[src/rtl/traffic_pkg.sv]
// ---------------------------------------------------------------------------
// traffic_pkg
//
// Shared types and helpers for the intersection controller.
//
// Contents:
//   phase_e        - controller phase encoding {GREEN, YELLOW, ALLRED, WALK}.
//                    WALK keeps its code even when pedestrian support is not
//                    built, so the encoding never shifts between builds.
//   DEF_*          - default parameter values for the controller.
//   MAX_DIR        - largest supported number of approaches.
//   rr_next_dir()  - round-robin search for the next requesting approach.
// ---------------------------------------------------------------------------
package traffic_pkg;

    typedef enum logic [1:0] {
        GREEN  = 2'd0,
        YELLOW = 2'd1,
        ALLRED = 2'd2,
        WALK   = 2'd3
    } phase_e;

    localparam int DEF_N_DIR    = 2;
    localparam int DEF_CNT_W    = 8;
    localparam int DEF_T_GREEN  = 20;
    localparam int DEF_T_YELLOW = 4;
    localparam int DEF_T_ALLRED = 2;
    localparam int DEF_T_WALK   = 10;

    localparam int MAX_DIR = 8;

    // Returns the first approach after 'active' (wrapping n_dir-1 -> 0) whose
    // request bit is set, or -1 when no other approach is requesting. The
    // active approach itself is never a candidate, so its own request is
    // ignored. The loop has a fixed trip count so it unrolls into a small
    // priority chain in hardware.
    function automatic int rr_next_dir(input logic [MAX_DIR-1:0] req,
                                       input int                 active,
                                       input int                 n_dir);
        int result;
        int idx;
        result = -1;
        for (int k = 1; k < MAX_DIR; k++) begin
            idx = active + k;
            if (idx >= n_dir) begin
                idx = idx - n_dir;
            end
            if ((k < n_dir) && (result < 0) && req[idx[2:0]]) begin
                result = idx;
            end
        end
        return result;
    endfunction

endpackage

[src/rtl/traffic_intersection_ctrl_phase_timer.sv]
// ---------------------------------------------------------------------------
// phase_timer
//
// Saturating tick counter that measures how long the controller has been in
// its current phase.
//
// Ports:
//   clock    in   rising-edge system clock
//   rst      in   asynchronous reset, active-low
//   tick     in   one-clock phase-time strobe; the count only moves on it
//   clear    in   restart the count from zero (phase entry)
//   limit    in   phase duration in ticks (>= 1)
//   expired  out  high on the tick where the count equals limit-1
//
// The count stops at limit-1 instead of wrapping, so a phase that is held
// past its minimum (e.g. a green with no competing demand) reports expired
// on every following tick.
// ---------------------------------------------------------------------------
module phase_timer #(
    parameter int CNT_W = 8
) (
    input  logic             clock,
    input  logic             rst,
    input  logic             tick,
    input  logic             clear,
    input  logic [CNT_W-1:0] limit,
    output logic             expired
);

    logic [CNT_W-1:0] count_q;
    logic [CNT_W-1:0] count_d;
    logic [CNT_W-1:0] last;

    assign last    = limit - CNT_W'(1);
    assign expired = tick && (count_q == last);

    // clear wins over tick: the entry tick of a new phase leaves the count
    // at zero, so the new phase then lasts exactly 'limit' further ticks.
    always_comb begin
        count_d = count_q;
        if (clear) begin
            count_d = '0;
        end else if (tick && (count_q != last)) begin
            count_d = count_q + CNT_W'(1);
        end
    end

    always_ff @(posedge clock or negedge rst) begin
        if (!rst) begin
            count_q <= '0;
        end else begin
            count_q <= count_d;
        end
    end

endmodule

[src/rtl/traffic_intersection_ctrl.sv]
// ---------------------------------------------------------------------------
// traffic_intersection_ctrl
//
// N-approach intersection controller. One approach is green at a time; the
// green is held until some other approach requests service, then the
// controller runs yellow and an all-red clearance before handing the green to
// the next requesting approach in round-robin order. Everything advances
// only on the 'tick' strobe coming from the clock divider.
//
// Optional feature (macro PED_WALK_EN):
//   Adds ped_req/walk ports. A pedestrian press is remembered in a sticky
//   flag; when the flag is set at the end of an all-red clearance the
//   controller inserts a WALK phase (all red, walk lamp on) before the next
//   green. Without the macro the ports, the flag and the WALK behaviour are
//   absent.
//
// Ports:
//   clock       in   system clock, rising edge
//   rst         in   asynchronous reset, active-low
//   tick        in   phase-time strobe, one clock wide
//   req         in   [N_DIR]  vehicle demand per approach, level
//   green       out  [N_DIR]  green lamp per approach   (registered)
//   yellow      out  [N_DIR]  yellow lamp per approach  (registered)
//   red         out  [N_DIR]  red lamp per approach     (registered)
//   active_dir  out  approach currently owning the phase (registered)
//   ped_req     in   pedestrian button, pulse or level  (PED_WALK_EN only)
//   walk        out  pedestrian walk lamp (registered)  (PED_WALK_EN only)
//
// Parameters: N_DIR (2..8), CNT_W, T_GREEN, T_YELLOW, T_ALLRED, T_WALK,
// all durations in ticks and >= 1.
// ---------------------------------------------------------------------------
module traffic_intersection_ctrl
    import traffic_pkg::*;
#(
    parameter int N_DIR    = DEF_N_DIR,
    parameter int CNT_W    = DEF_CNT_W,
    parameter int T_GREEN  = DEF_T_GREEN,
    parameter int T_YELLOW = DEF_T_YELLOW,
    parameter int T_ALLRED = DEF_T_ALLRED,
    parameter int T_WALK   = DEF_T_WALK
) (
    input  logic                       clock,
    input  logic                       rst,
    input  logic                       tick,
    input  logic [N_DIR-1:0]           req,
    output logic [N_DIR-1:0]           green,
    output logic [N_DIR-1:0]           yellow,
    output logic [N_DIR-1:0]           red,
    output logic [$clog2(N_DIR)-1:0]   active_dir
`ifdef PED_WALK_EN
    ,
    input  logic                       ped_req,
    output logic                       walk
`endif
);

    localparam int DIR_W = $clog2(N_DIR);

    phase_e             state_q;
    phase_e             state_d;
    logic [DIR_W-1:0]   active_dir_q;
    logic [DIR_W-1:0]   active_dir_d;
    logic [DIR_W-1:0]   next_dir_q;
    logic [DIR_W-1:0]   next_dir_d;
    logic [N_DIR-1:0]   green_q;
    logic [N_DIR-1:0]   green_d;
    logic [N_DIR-1:0]   yellow_q;
    logic [N_DIR-1:0]   yellow_d;
    logic [N_DIR-1:0]   red_q;
    logic [N_DIR-1:0]   red_d;
`ifdef PED_WALK_EN
    logic               ped_flag_q;
    logic               ped_flag_d;
    logic               walk_q;
    logic               walk_d;
`endif

    logic [CNT_W-1:0]   limit;
    logic               expired;
    logic               clear;
    int                 rr_sel;

    // Duration of the phase currently being timed.
    always_comb begin
        limit = CNT_W'(T_GREEN);
        case (state_q)
            GREEN:   limit = CNT_W'(T_GREEN);
            YELLOW:  limit = CNT_W'(T_YELLOW);
            ALLRED:  limit = CNT_W'(T_ALLRED);
            WALK:    limit = CNT_W'(T_WALK);
            default: limit = CNT_W'(T_GREEN);
        endcase
    end

    phase_timer #(
        .CNT_W   (CNT_W)
    ) u_phase_timer (
        .clock   (clock),
        .rst     (rst),
        .tick    (tick),
        .clear   (clear),
        .limit   (limit),
        .expired (expired)
    );

    // Phase sequencing. Every transition is gated by 'expired', which already
    // includes tick, so nothing moves while tick is low. Requests are only
    // looked at on the GREEN expiry tick; the chosen approach is parked in
    // next_dir and active_dir only changes when the new green starts.
    always_comb begin
        state_d      = state_q;
        active_dir_d = active_dir_q;
        next_dir_d   = next_dir_q;
        rr_sel       = rr_next_dir(8'(req), int'(active_dir_q), N_DIR);
`ifdef PED_WALK_EN
        ped_flag_d   = ped_flag_q | ped_req;
`endif
        case (state_q)
            GREEN: begin
                if (expired && (rr_sel >= 0)) begin
                    next_dir_d = DIR_W'(rr_sel);
                    state_d    = YELLOW;
                end
            end
            YELLOW: begin
                if (expired) begin
                    state_d = ALLRED;
                end
            end
            ALLRED: begin
                if (expired) begin
`ifdef PED_WALK_EN
                    // The flag is consumed as WALK starts, so a press made
                    // during the walk survives and arms the next clearance.
                    if (ped_flag_q) begin
                        state_d    = WALK;
                        ped_flag_d = ped_req;
                    end else begin
                        state_d      = GREEN;
                        active_dir_d = next_dir_q;
                    end
`else
                    state_d      = GREEN;
                    active_dir_d = next_dir_q;
`endif
                end
            end
            WALK: begin
`ifdef PED_WALK_EN
                if (expired) begin
                    state_d      = GREEN;
                    active_dir_d = next_dir_q;
                end
`else
                // Unreachable without pedestrian support; fall back safely.
                state_d      = GREEN;
                active_dir_d = next_dir_q;
`endif
            end
            default: begin
                state_d = GREEN;
            end
        endcase
    end

    // A held green keeps its saturated count; every real phase change
    // restarts the timer.
    assign clear = (state_d != state_q);

    // Lamp decode from the next state so the lamp registers change in the
    // same clock as the state register. red is the complement of the other
    // two, which keeps exactly one lamp lit per approach.
    always_comb begin
        green_d  = '0;
        yellow_d = '0;
        case (state_d)
            GREEN:   green_d  = N_DIR'(1) << active_dir_d;
            YELLOW:  yellow_d = N_DIR'(1) << active_dir_d;
            default: begin
                green_d  = '0;
                yellow_d = '0;
            end
        endcase
        red_d = ~(green_d | yellow_d);
`ifdef PED_WALK_EN
        walk_d = (state_d == WALK);
`endif
    end

    always_ff @(posedge clock or negedge rst) begin
        if (!rst) begin
            state_q      <= GREEN;
            active_dir_q <= '0;
            next_dir_q   <= '0;
            green_q      <= N_DIR'(1);
            yellow_q     <= '0;
            red_q        <= ~N_DIR'(1);
`ifdef PED_WALK_EN
            ped_flag_q   <= 1'b0;
            walk_q       <= 1'b0;
`endif
        end else begin
            state_q      <= state_d;
            active_dir_q <= active_dir_d;
            next_dir_q   <= next_dir_d;
            green_q      <= green_d;
            yellow_q     <= yellow_d;
            red_q        <= red_d;
`ifdef PED_WALK_EN
            ped_flag_q   <= ped_flag_d;
            walk_q       <= walk_d;
`endif
        end
    end

    assign green      = green_q;
    assign yellow     = yellow_q;
    assign red        = red_q;
    assign active_dir = active_dir_q;
`ifdef PED_WALK_EN
    assign walk       = walk_q;
`endif

endmodule

[config.mk]
export PLATFORM = ihp-sg13g2
export DESIGN_NAME = traffic_intersection_ctrl
export DESIGN_NICKNAME = d
export VERILOG_FILES = /design/src/rtl/traffic_pkg.sv /design/src/rtl/traffic_intersection_ctrl_phase_timer.sv /design/src/rtl/traffic_intersection_ctrl.sv
export SDC_FILE = /design/constraint.sdc
export NUM_CORES = 1
export LEC_CHECK = 0
export ABC_AREA = 1
export BUFFER_PORTS_ARGS = -buffer_cell sg13g2_buf_2
export CELL_PAD_IN_SITES_DETAIL_PLACEMENT = 0
export CELL_PAD_IN_SITES_GLOBAL_PLACEMENT = 1
export CORE_MARGIN = 20
export CORE_UTILIZATION = 35
export CTS_BUF_LIST = sg13g2_buf_8
export CTS_CLUSTER_DIAMETER = 50
export DETAILED_ROUTE_END_ITERATION = 10
export GPL_TIMING_DRIVEN = 0
export HOLD_SLACK_MARGIN = 0.1
export PLACE_DENSITY = 0.71
export SLEW_MARGIN = 5
export SYNTH_ARGS = -nofsm -noshare
export SYNTH_HDL_FRONTEND = slang
export SYNTH_HIERARCHICAL = 1
export SYNTH_SLANG_ARGS = --single-unit
[constraint.sdc]
create_clock -name clock -period 2.6 [get_ports clock]
set_clock_uncertainty 0.1 [all_clocks]
set_input_delay 0.52 -clock clock [delete_from_list [all_inputs] [get_ports clock]]
set_output_delay 0.52 -clock clock [all_outputs]
set_load 0.005 [all_outputs]
Word-level counts from Yosys, hierarchy flattened
Cells that the tools add are included.
{"block": "totals", "reg_bits": 18, "latch_bits": 0, "ramBits": 0, "romBits": 0, "inputBits": 5, "output_inout_bits": 7, "elab_cells": 46, "mem_count": 0}
{"block": "classes", "add_sub_neg": 4, "mul": 0, "div_mod_pow": 0, "magnitude_cmp": 3, "eq_ne": 7, "shifts": 1, "mux": 15, "bitwise": 2, "reduce_logical": 7}
{"operator": "32-bit 2-to-1 mux", "n": 2}
{"operator": "32-bit by 1-bit >= comparator with 1-bit output, second input constant", "n": 1}
{"operator": "8-bit case mux with 4 select lines", "n": 1}
{"operator": "8-bit 2-to-1 mux", "n": 2}
{"operator": "2-bit 2-to-1 mux", "n": 5}
{"operator": "8-bit by 1-bit adder with 8-bit output, second input constant", "n": 1}
{"operator": "8-bit equality test", "n": 1}
{"operator": "8-bit inequality test", "n": 1}
{"operator": "2-bit case mux with 4 select lines", "n": 1}
{"operator": "8-bit by 1-bit subtractor with 8-bit output, second input constant", "n": 1}
{"operator": "2-bit by 1-bit equality test with 1-bit output, second input constant", "n": 2}
{"operator": "2-bit equality test, second input constant", "n": 2}
{"operator": "2-bit logical NOT", "n": 2}
{"operator": "3-bit by 4-bit < comparator with 1-bit output, second input constant", "n": 1}
{"operator": "1-bit binary-select mux with 3-bit select", "n": 1}
{"operator": "1-bit logical AND", "n": 3}
{"operator": "2-bit by 2-bit subtractor with 3-bit output, second input constant", "n": 1}
{"operator": "1-bit by 1-bit adder with 2-bit output, second input constant", "n": 1}
{"operator": "2-bit >= comparator, second input constant", "n": 1}
{"operator": "1-bit 2-to-1 mux", "n": 2}
{"operator": "2-bit inequality test", "n": 1}
{"operator": "2-bit NOT", "n": 1}
{"operator": "2-bit bitwise OR", "n": 1}
{"operator": "1-bit case mux with 2 select lines", "n": 1}
{"operator": "3 further kinds", "n": 3}

Logic depth before layout (Yosys ltp)
{"block": "logic_depth", "word_depth": 14, "ltp_mapped": 18, "mapped_depth_nobuf": 18}

By module
The synthesis kept the hierarchy.
{"mod": "phase_timer", "n_inst": 1, "cells_per_inst": 103, "area_per_inst_um2": 1233.8, "seq_area_each_um2": 391.9}
{"mod": "traffic_intersection_ctrl", "n_inst": 1, "cells_per_inst": 48, "area_per_inst_um2": 789.3, "seq_area_each_um2": 489.9}

Worst setup path before layout
Ideal clock, no wire load.
{"block": "synth_timing", "kind": "register to register", "start": "register state_q[1]", "end": "register u_phase_timer.count_q[5]", "setup_ns": 0.120, "arrival_ns": 1.712, "required_ns": 2.380, "setup_slack_ns": 0.668, "path_stages_with_launch": 17, "n_path_buf": 1, "period_less_slack_ns": 1.932, "cell_sequence": "dfrbpq_1 -> inv_1 -> inv_1 -> nand3_1 -> nor2_2 -> nand2_2 -> nand2_1 -> xnor2_1 -> nor2_1 -> nand2_2 -> nor2b_1 -> o21ai_1 -> nand3_1 -> inv_1 -> buf_2 -> nand4_1 -> nand2_1"}
{"block": "synth_via", "elab_chain_cells": 10, "elab_cells_between_ends": 18, "classes_between": "add/sub: 1; eq/ne: 6; mux: 6; reduce/logical: 5"}
{"item": "start: declaration", "line": "traffic_intersection_ctrl.sv:59", "text": "phase_e state_q;"}
{"item": "start signal: assignment", "line": "traffic_intersection_ctrl.sv:203", "text": "state_q <= state_d;"}
{"item": "2-bit equality test (tied with other cells)", "line": "traffic_intersection_ctrl.sv:86", "text": "case (state_q)"}
{"item": "8-bit case mux with 4 select lines *", "line": "traffic_intersection_ctrl.sv:86"}
{"item": "net limit[2]", "line": "traffic_intersection_ctrl.sv:78", "text": "logic [CNT_W-1:0] limit;"}
{"item": "8-bit by 1-bit subtractor with 8-bit output *", "line": "traffic_intersection_ctrl_phase_timer.sv:34", "text": "assign last = limit - CNT_W'(1);"}
{"item": "8-bit equality test *", "line": "traffic_intersection_ctrl_phase_timer.sv:35", "text": "assign expired = tick && (count_q == last);"}
{"item": "1-bit logical AND *", "line": "traffic_intersection_ctrl_phase_timer.sv:35"}
{"item": "net expired", "line": "traffic_intersection_ctrl.sv:79", "text": "logic expired;"}
{"item": "1-bit logical AND", "line": "traffic_intersection_ctrl.sv:120", "text": "if (expired && (rr_sel >= 0)) begin"}
{"item": "2-bit 2-to-1 mux", "line": "traffic_intersection_ctrl.sv:120"}
{"item": "2-bit case mux with 4 select lines *", "line": "traffic_intersection_ctrl.sv:118", "text": "case (state_q)"}
{"item": "2-bit inequality test *", "line": "traffic_intersection_ctrl.sv:168", "text": "assign clear = (state_d != state_q);"}
{"item": "net clear", "line": "traffic_intersection_ctrl.sv:80", "text": "logic clear;"}
{"item": "8-bit 2-to-1 mux / 2-bit nonzero test (equally long branches)"}
{"item": "end signal: assignment", "line": "traffic_intersection_ctrl_phase_timer.sv:52", "text": "count_q <= count_d;"}
{"item": "end: declaration", "line": "traffic_intersection_ctrl_phase_timer.sv:30", "text": "logic [CNT_W-1:0] count_q;"}
Mark *: on every way through the listed nets, which the timed path passes. The rest lies on a longest branch. The select of a mux whose other input is x is not followed.
A chain may end at the register's enable or synchronous reset.

Worst setup path in the final report
Ends and elaborated chain as after synthesis.

==> impl_metrics.tcl <==
set metrics [dict create \
    outcome "finished clean" \
    fin_ws_ns 0.221 \
    drt_iter0_drc 79 \
    tightest_slew_ns 0.220 \
    port_buffers 10 \
    nFillCells 355 \
    nets 188 \
    slowest_stage "dfrbpq_1" \
    ant_nets 0 \
    cellPowerDensity_mw_per_mm2 404 \
    crit_path_start_kind "register" \
    die_w_um 116 \
    hp-class "register to register" \
    cp_cell_sequence "inv_1 > inv_1 > nand3_1 > buf_1 > nand2_1 > nand2_1 > xnor2_1 > nand2_1 > nor2_1 > nand2_2 > buf_2 > nor2b_1 > o21ai_1 > nand3_1 > inv_2 > buf_2 > buf_1 > nand4_1 > nand2_1" \
    synth.ff_latch_count 18 \
    syn_avg_cell_area_um2 13.4 \
    initial_utilization_pct 37.1 \
    grt_start_max_net_pins 9 \
    globalplace.congestion 0.471 \
    die_y_um 116 \
    ys_warn_count 4 \
    dp_hpwl_mm 2.61 \
    ys_seq_area_share_pct 43.6 \
    wl_metal4_um 79 \
    dr.max_layer_used "Metal5" \
    cp_common_cell "nand2_1" \
    synth_top_area_share_pct 43.6 \
    synth_area_leader_cell "dfrbpq_1" \
    die_area_mm2 0.0135 \
    cts_root_buffer "buf_8" \
    fanout_violations 0 \
    final_util_pct 43.2 \
    drc 0 \
    core_mm2 0.00545 \
    clock_sinks 18 \
    drive_gt1_share_pct 14.8 \
    combPwrFrac_pct 22.3 \
    h-tree-depth 2 \
    clk_latency_ns 0.14 \
    p_int_mw 0.710 \
    fin_crit_sh_pct 91.5 \
    grt_antenna_before_repair 0 \
    metal3_length_mm 1.36 \
    area_growth_pct 16.4 \
    cp_slowest_stage_delay_ns 0.27 \
    ys_types 19 \
    ir_worst_vdd_uv 3560 \
    wl_per_cell_um 18.4 \
    pwr-share-clk_pct 23.1 \
    synthFlopType "dfrbpq_1" \
    wl_metal2_mm 1.90 \
    setup_viol 0 \
    netlist_instances 151 \
    final-hold-violation-count 0 \
    fmax_mhz 420 \
    grtUsageTotal_pct 3.54 \
    grt-ovfl-total 0 \
    min_period_ns 2.38 \
    grt_pass1_vias 933 \
    cp.arrival_ns 2.30 \
    slew_violations 0 \
    synth_most_common_cell "nand2_1" \
    finalPower_mw 0.950 \
    io_pins 12 \
    leakagePower_nw 200 \
    slew_headroom_pct 91.2 \
    rsz0062_at_grt "no" \
    ys_top_cells_by_count "nand2_1 (44), inv_1 (21), dfrbpq_1 (18), nand3_1 (15)" \
    vias 983 \
    viasPerCell 5.37 \
    grt_pass1_wl_mm 5.39 \
    drt_wl_total_mm 3.36 \
    clk_pin_slew_worst_paths_ns 0.03 \
    cts-buffers-inserted 5 \
    crit_required_ns 2.52 \
    netSwitchingPower_mw 0.240 \
    path_max_fanout 8 \
    antennaDiodeCount 0 \
    dr.pass1.iters 5 \
    synthTopCellsByArea "dfrbpq_1 (44%), nand2_1 (16%), xnor2_1 (7.2%)" \
    holdBufCountCts 0 \
    crit_path_end_kind "register" \
    critPathKind "register to register" \
    max_cap_viol_count 0 \
    rows 19 \
    tns_ns 0 \
    swShare_pct 25.2 \
    synth.cell_area_mm2 0.00202 \
    cts_buffer_depth 2 \
    n_tap_cell 0 \
    cts_tree "built" \
    r2r_slack_ns 0.22 \
    seqPwrFrac_pct 54.6 \
    pre_cts_slack_ns -0.0261 \
]
==> final cells by class <==
type | instances | area [um2] | area share, %
plain buffers | 2 | 18.1 | 0.770
flip-flops and latches | 18 | 882 | 37.4
tie cells | 7 | 50.8 | 2.16
multi-input cells | 108 | 994 | 42.2
clock buffers | 5 | 118 | 5.01
repair buffers | 19 | 158 | 6.70
inverters | 22 | 123 | 5.24
clock inverters | 2 | 10.9 | 0.462
==> placed cells by master, fill, tap and decap left out, drive strengths merged <==
cell / Yosys / final
buf: 2 / 26
nand2: 47 / 47
xor2: 2 / 2
mux2: 1 / 1
nor2: 11 / 11
nor2b: 1 / 1
dfrbpq: 18 / 18
nand2b: 2 / 2
o21ai: 5 / 5
inv: 22 / 24
xnor2: 10 / 10
a21oi: 4 / 4
nand4: 10 / 10
tielo: 1 / 7
nand3: 15 / 15
==> per-layer routing <==
layer,vias up,track usage [%]
Metal5,-,0
Metal4,3,0
Metal3,14,5.36
Metal2,413,9.28
Metal1,553,-
==> worst max-delay path: cells and delay by family, from the launching register on <==
kind	cells	cell delay [ns]
buf+inv	7	0.85
flops	1	0.27
simple gates	10	0.80
compound gates	1	0.14
xor+xnor	1	0.10
==> stage by stage <==
stage	std cells	hold slack, ns	cell area [um2]
after floorplan	157	0.191	2070
after global placement	167	0.209	2160
after detailed placement	173	0.223	2200
after CTS	181	0.230	2340
after global routing	183	0.249	2360
final	183	0.223	2360
==> sequential cells by signal, indices dropped and copies added (netlist names) <==
signal and cells:
green 2, yellow 2, active_dir 1, u_phase_timer/count_q 8, state_q 2, next_dir_q 1, red 2
==> worst paths after layout <==
kind,from,cells after the start,to
worst min register to register,u_phase_timer/count_q[6],2,u_phase_timer/count_q[6]
worst max register to register,state_q[1],19,u_phase_timer/count_q[5]
worst min-delay path,u_phase_timer/count_q[6],2,u_phase_timer/count_q[6]
max in group asynchronous,rst,4,yellow[1]
min in group asynchronous,rst,2,u_phase_timer/count_q[5]
worst max-delay path,state_q[1],19,u_phase_timer/count_q[5]
==> power groups by stage <==
stage                     clock network [mW]  logic (mW)  registers (mW)
after global placement                     0       0.202           0.520
after CTS                              0.221       0.211           0.521
final                                  0.219       0.212           0.519
after global routing                   0.233       0.240           0.527
after detailed placement                   0       0.209           0.524
after floorplan                            0       0.160           0.510
==> cells by family (layout without fill, tap and decap cells) <==
| kind of cell | after synthesis | count (layout) | share of synthesized area, % |
|---|---|---|---|
| and+or+nand+nor | 86 | 86 | 35.3 |
| other | 1 | 7 | 0.359 |
| AOI/OAI and AO/OA | 9 | 9 | 4.30 |
| xor gates and xnor gates | 12 | 12 | 8.61 |
| buffers and inverters | 24 | 50 | 6.91 |
| muxes | 1 | 1 | 0.897 |
| DFF | 18 | 18 | 43.6 |
==> repair_timing <==
item / CTS / global route
setup buffers: 1 / 2
pin swaps: 1 / 1
resized for setup: 0 / 2
endpoints found under the setup margin: 4 / 6
No activity file was read; power rests on OpenSTA's default activity.
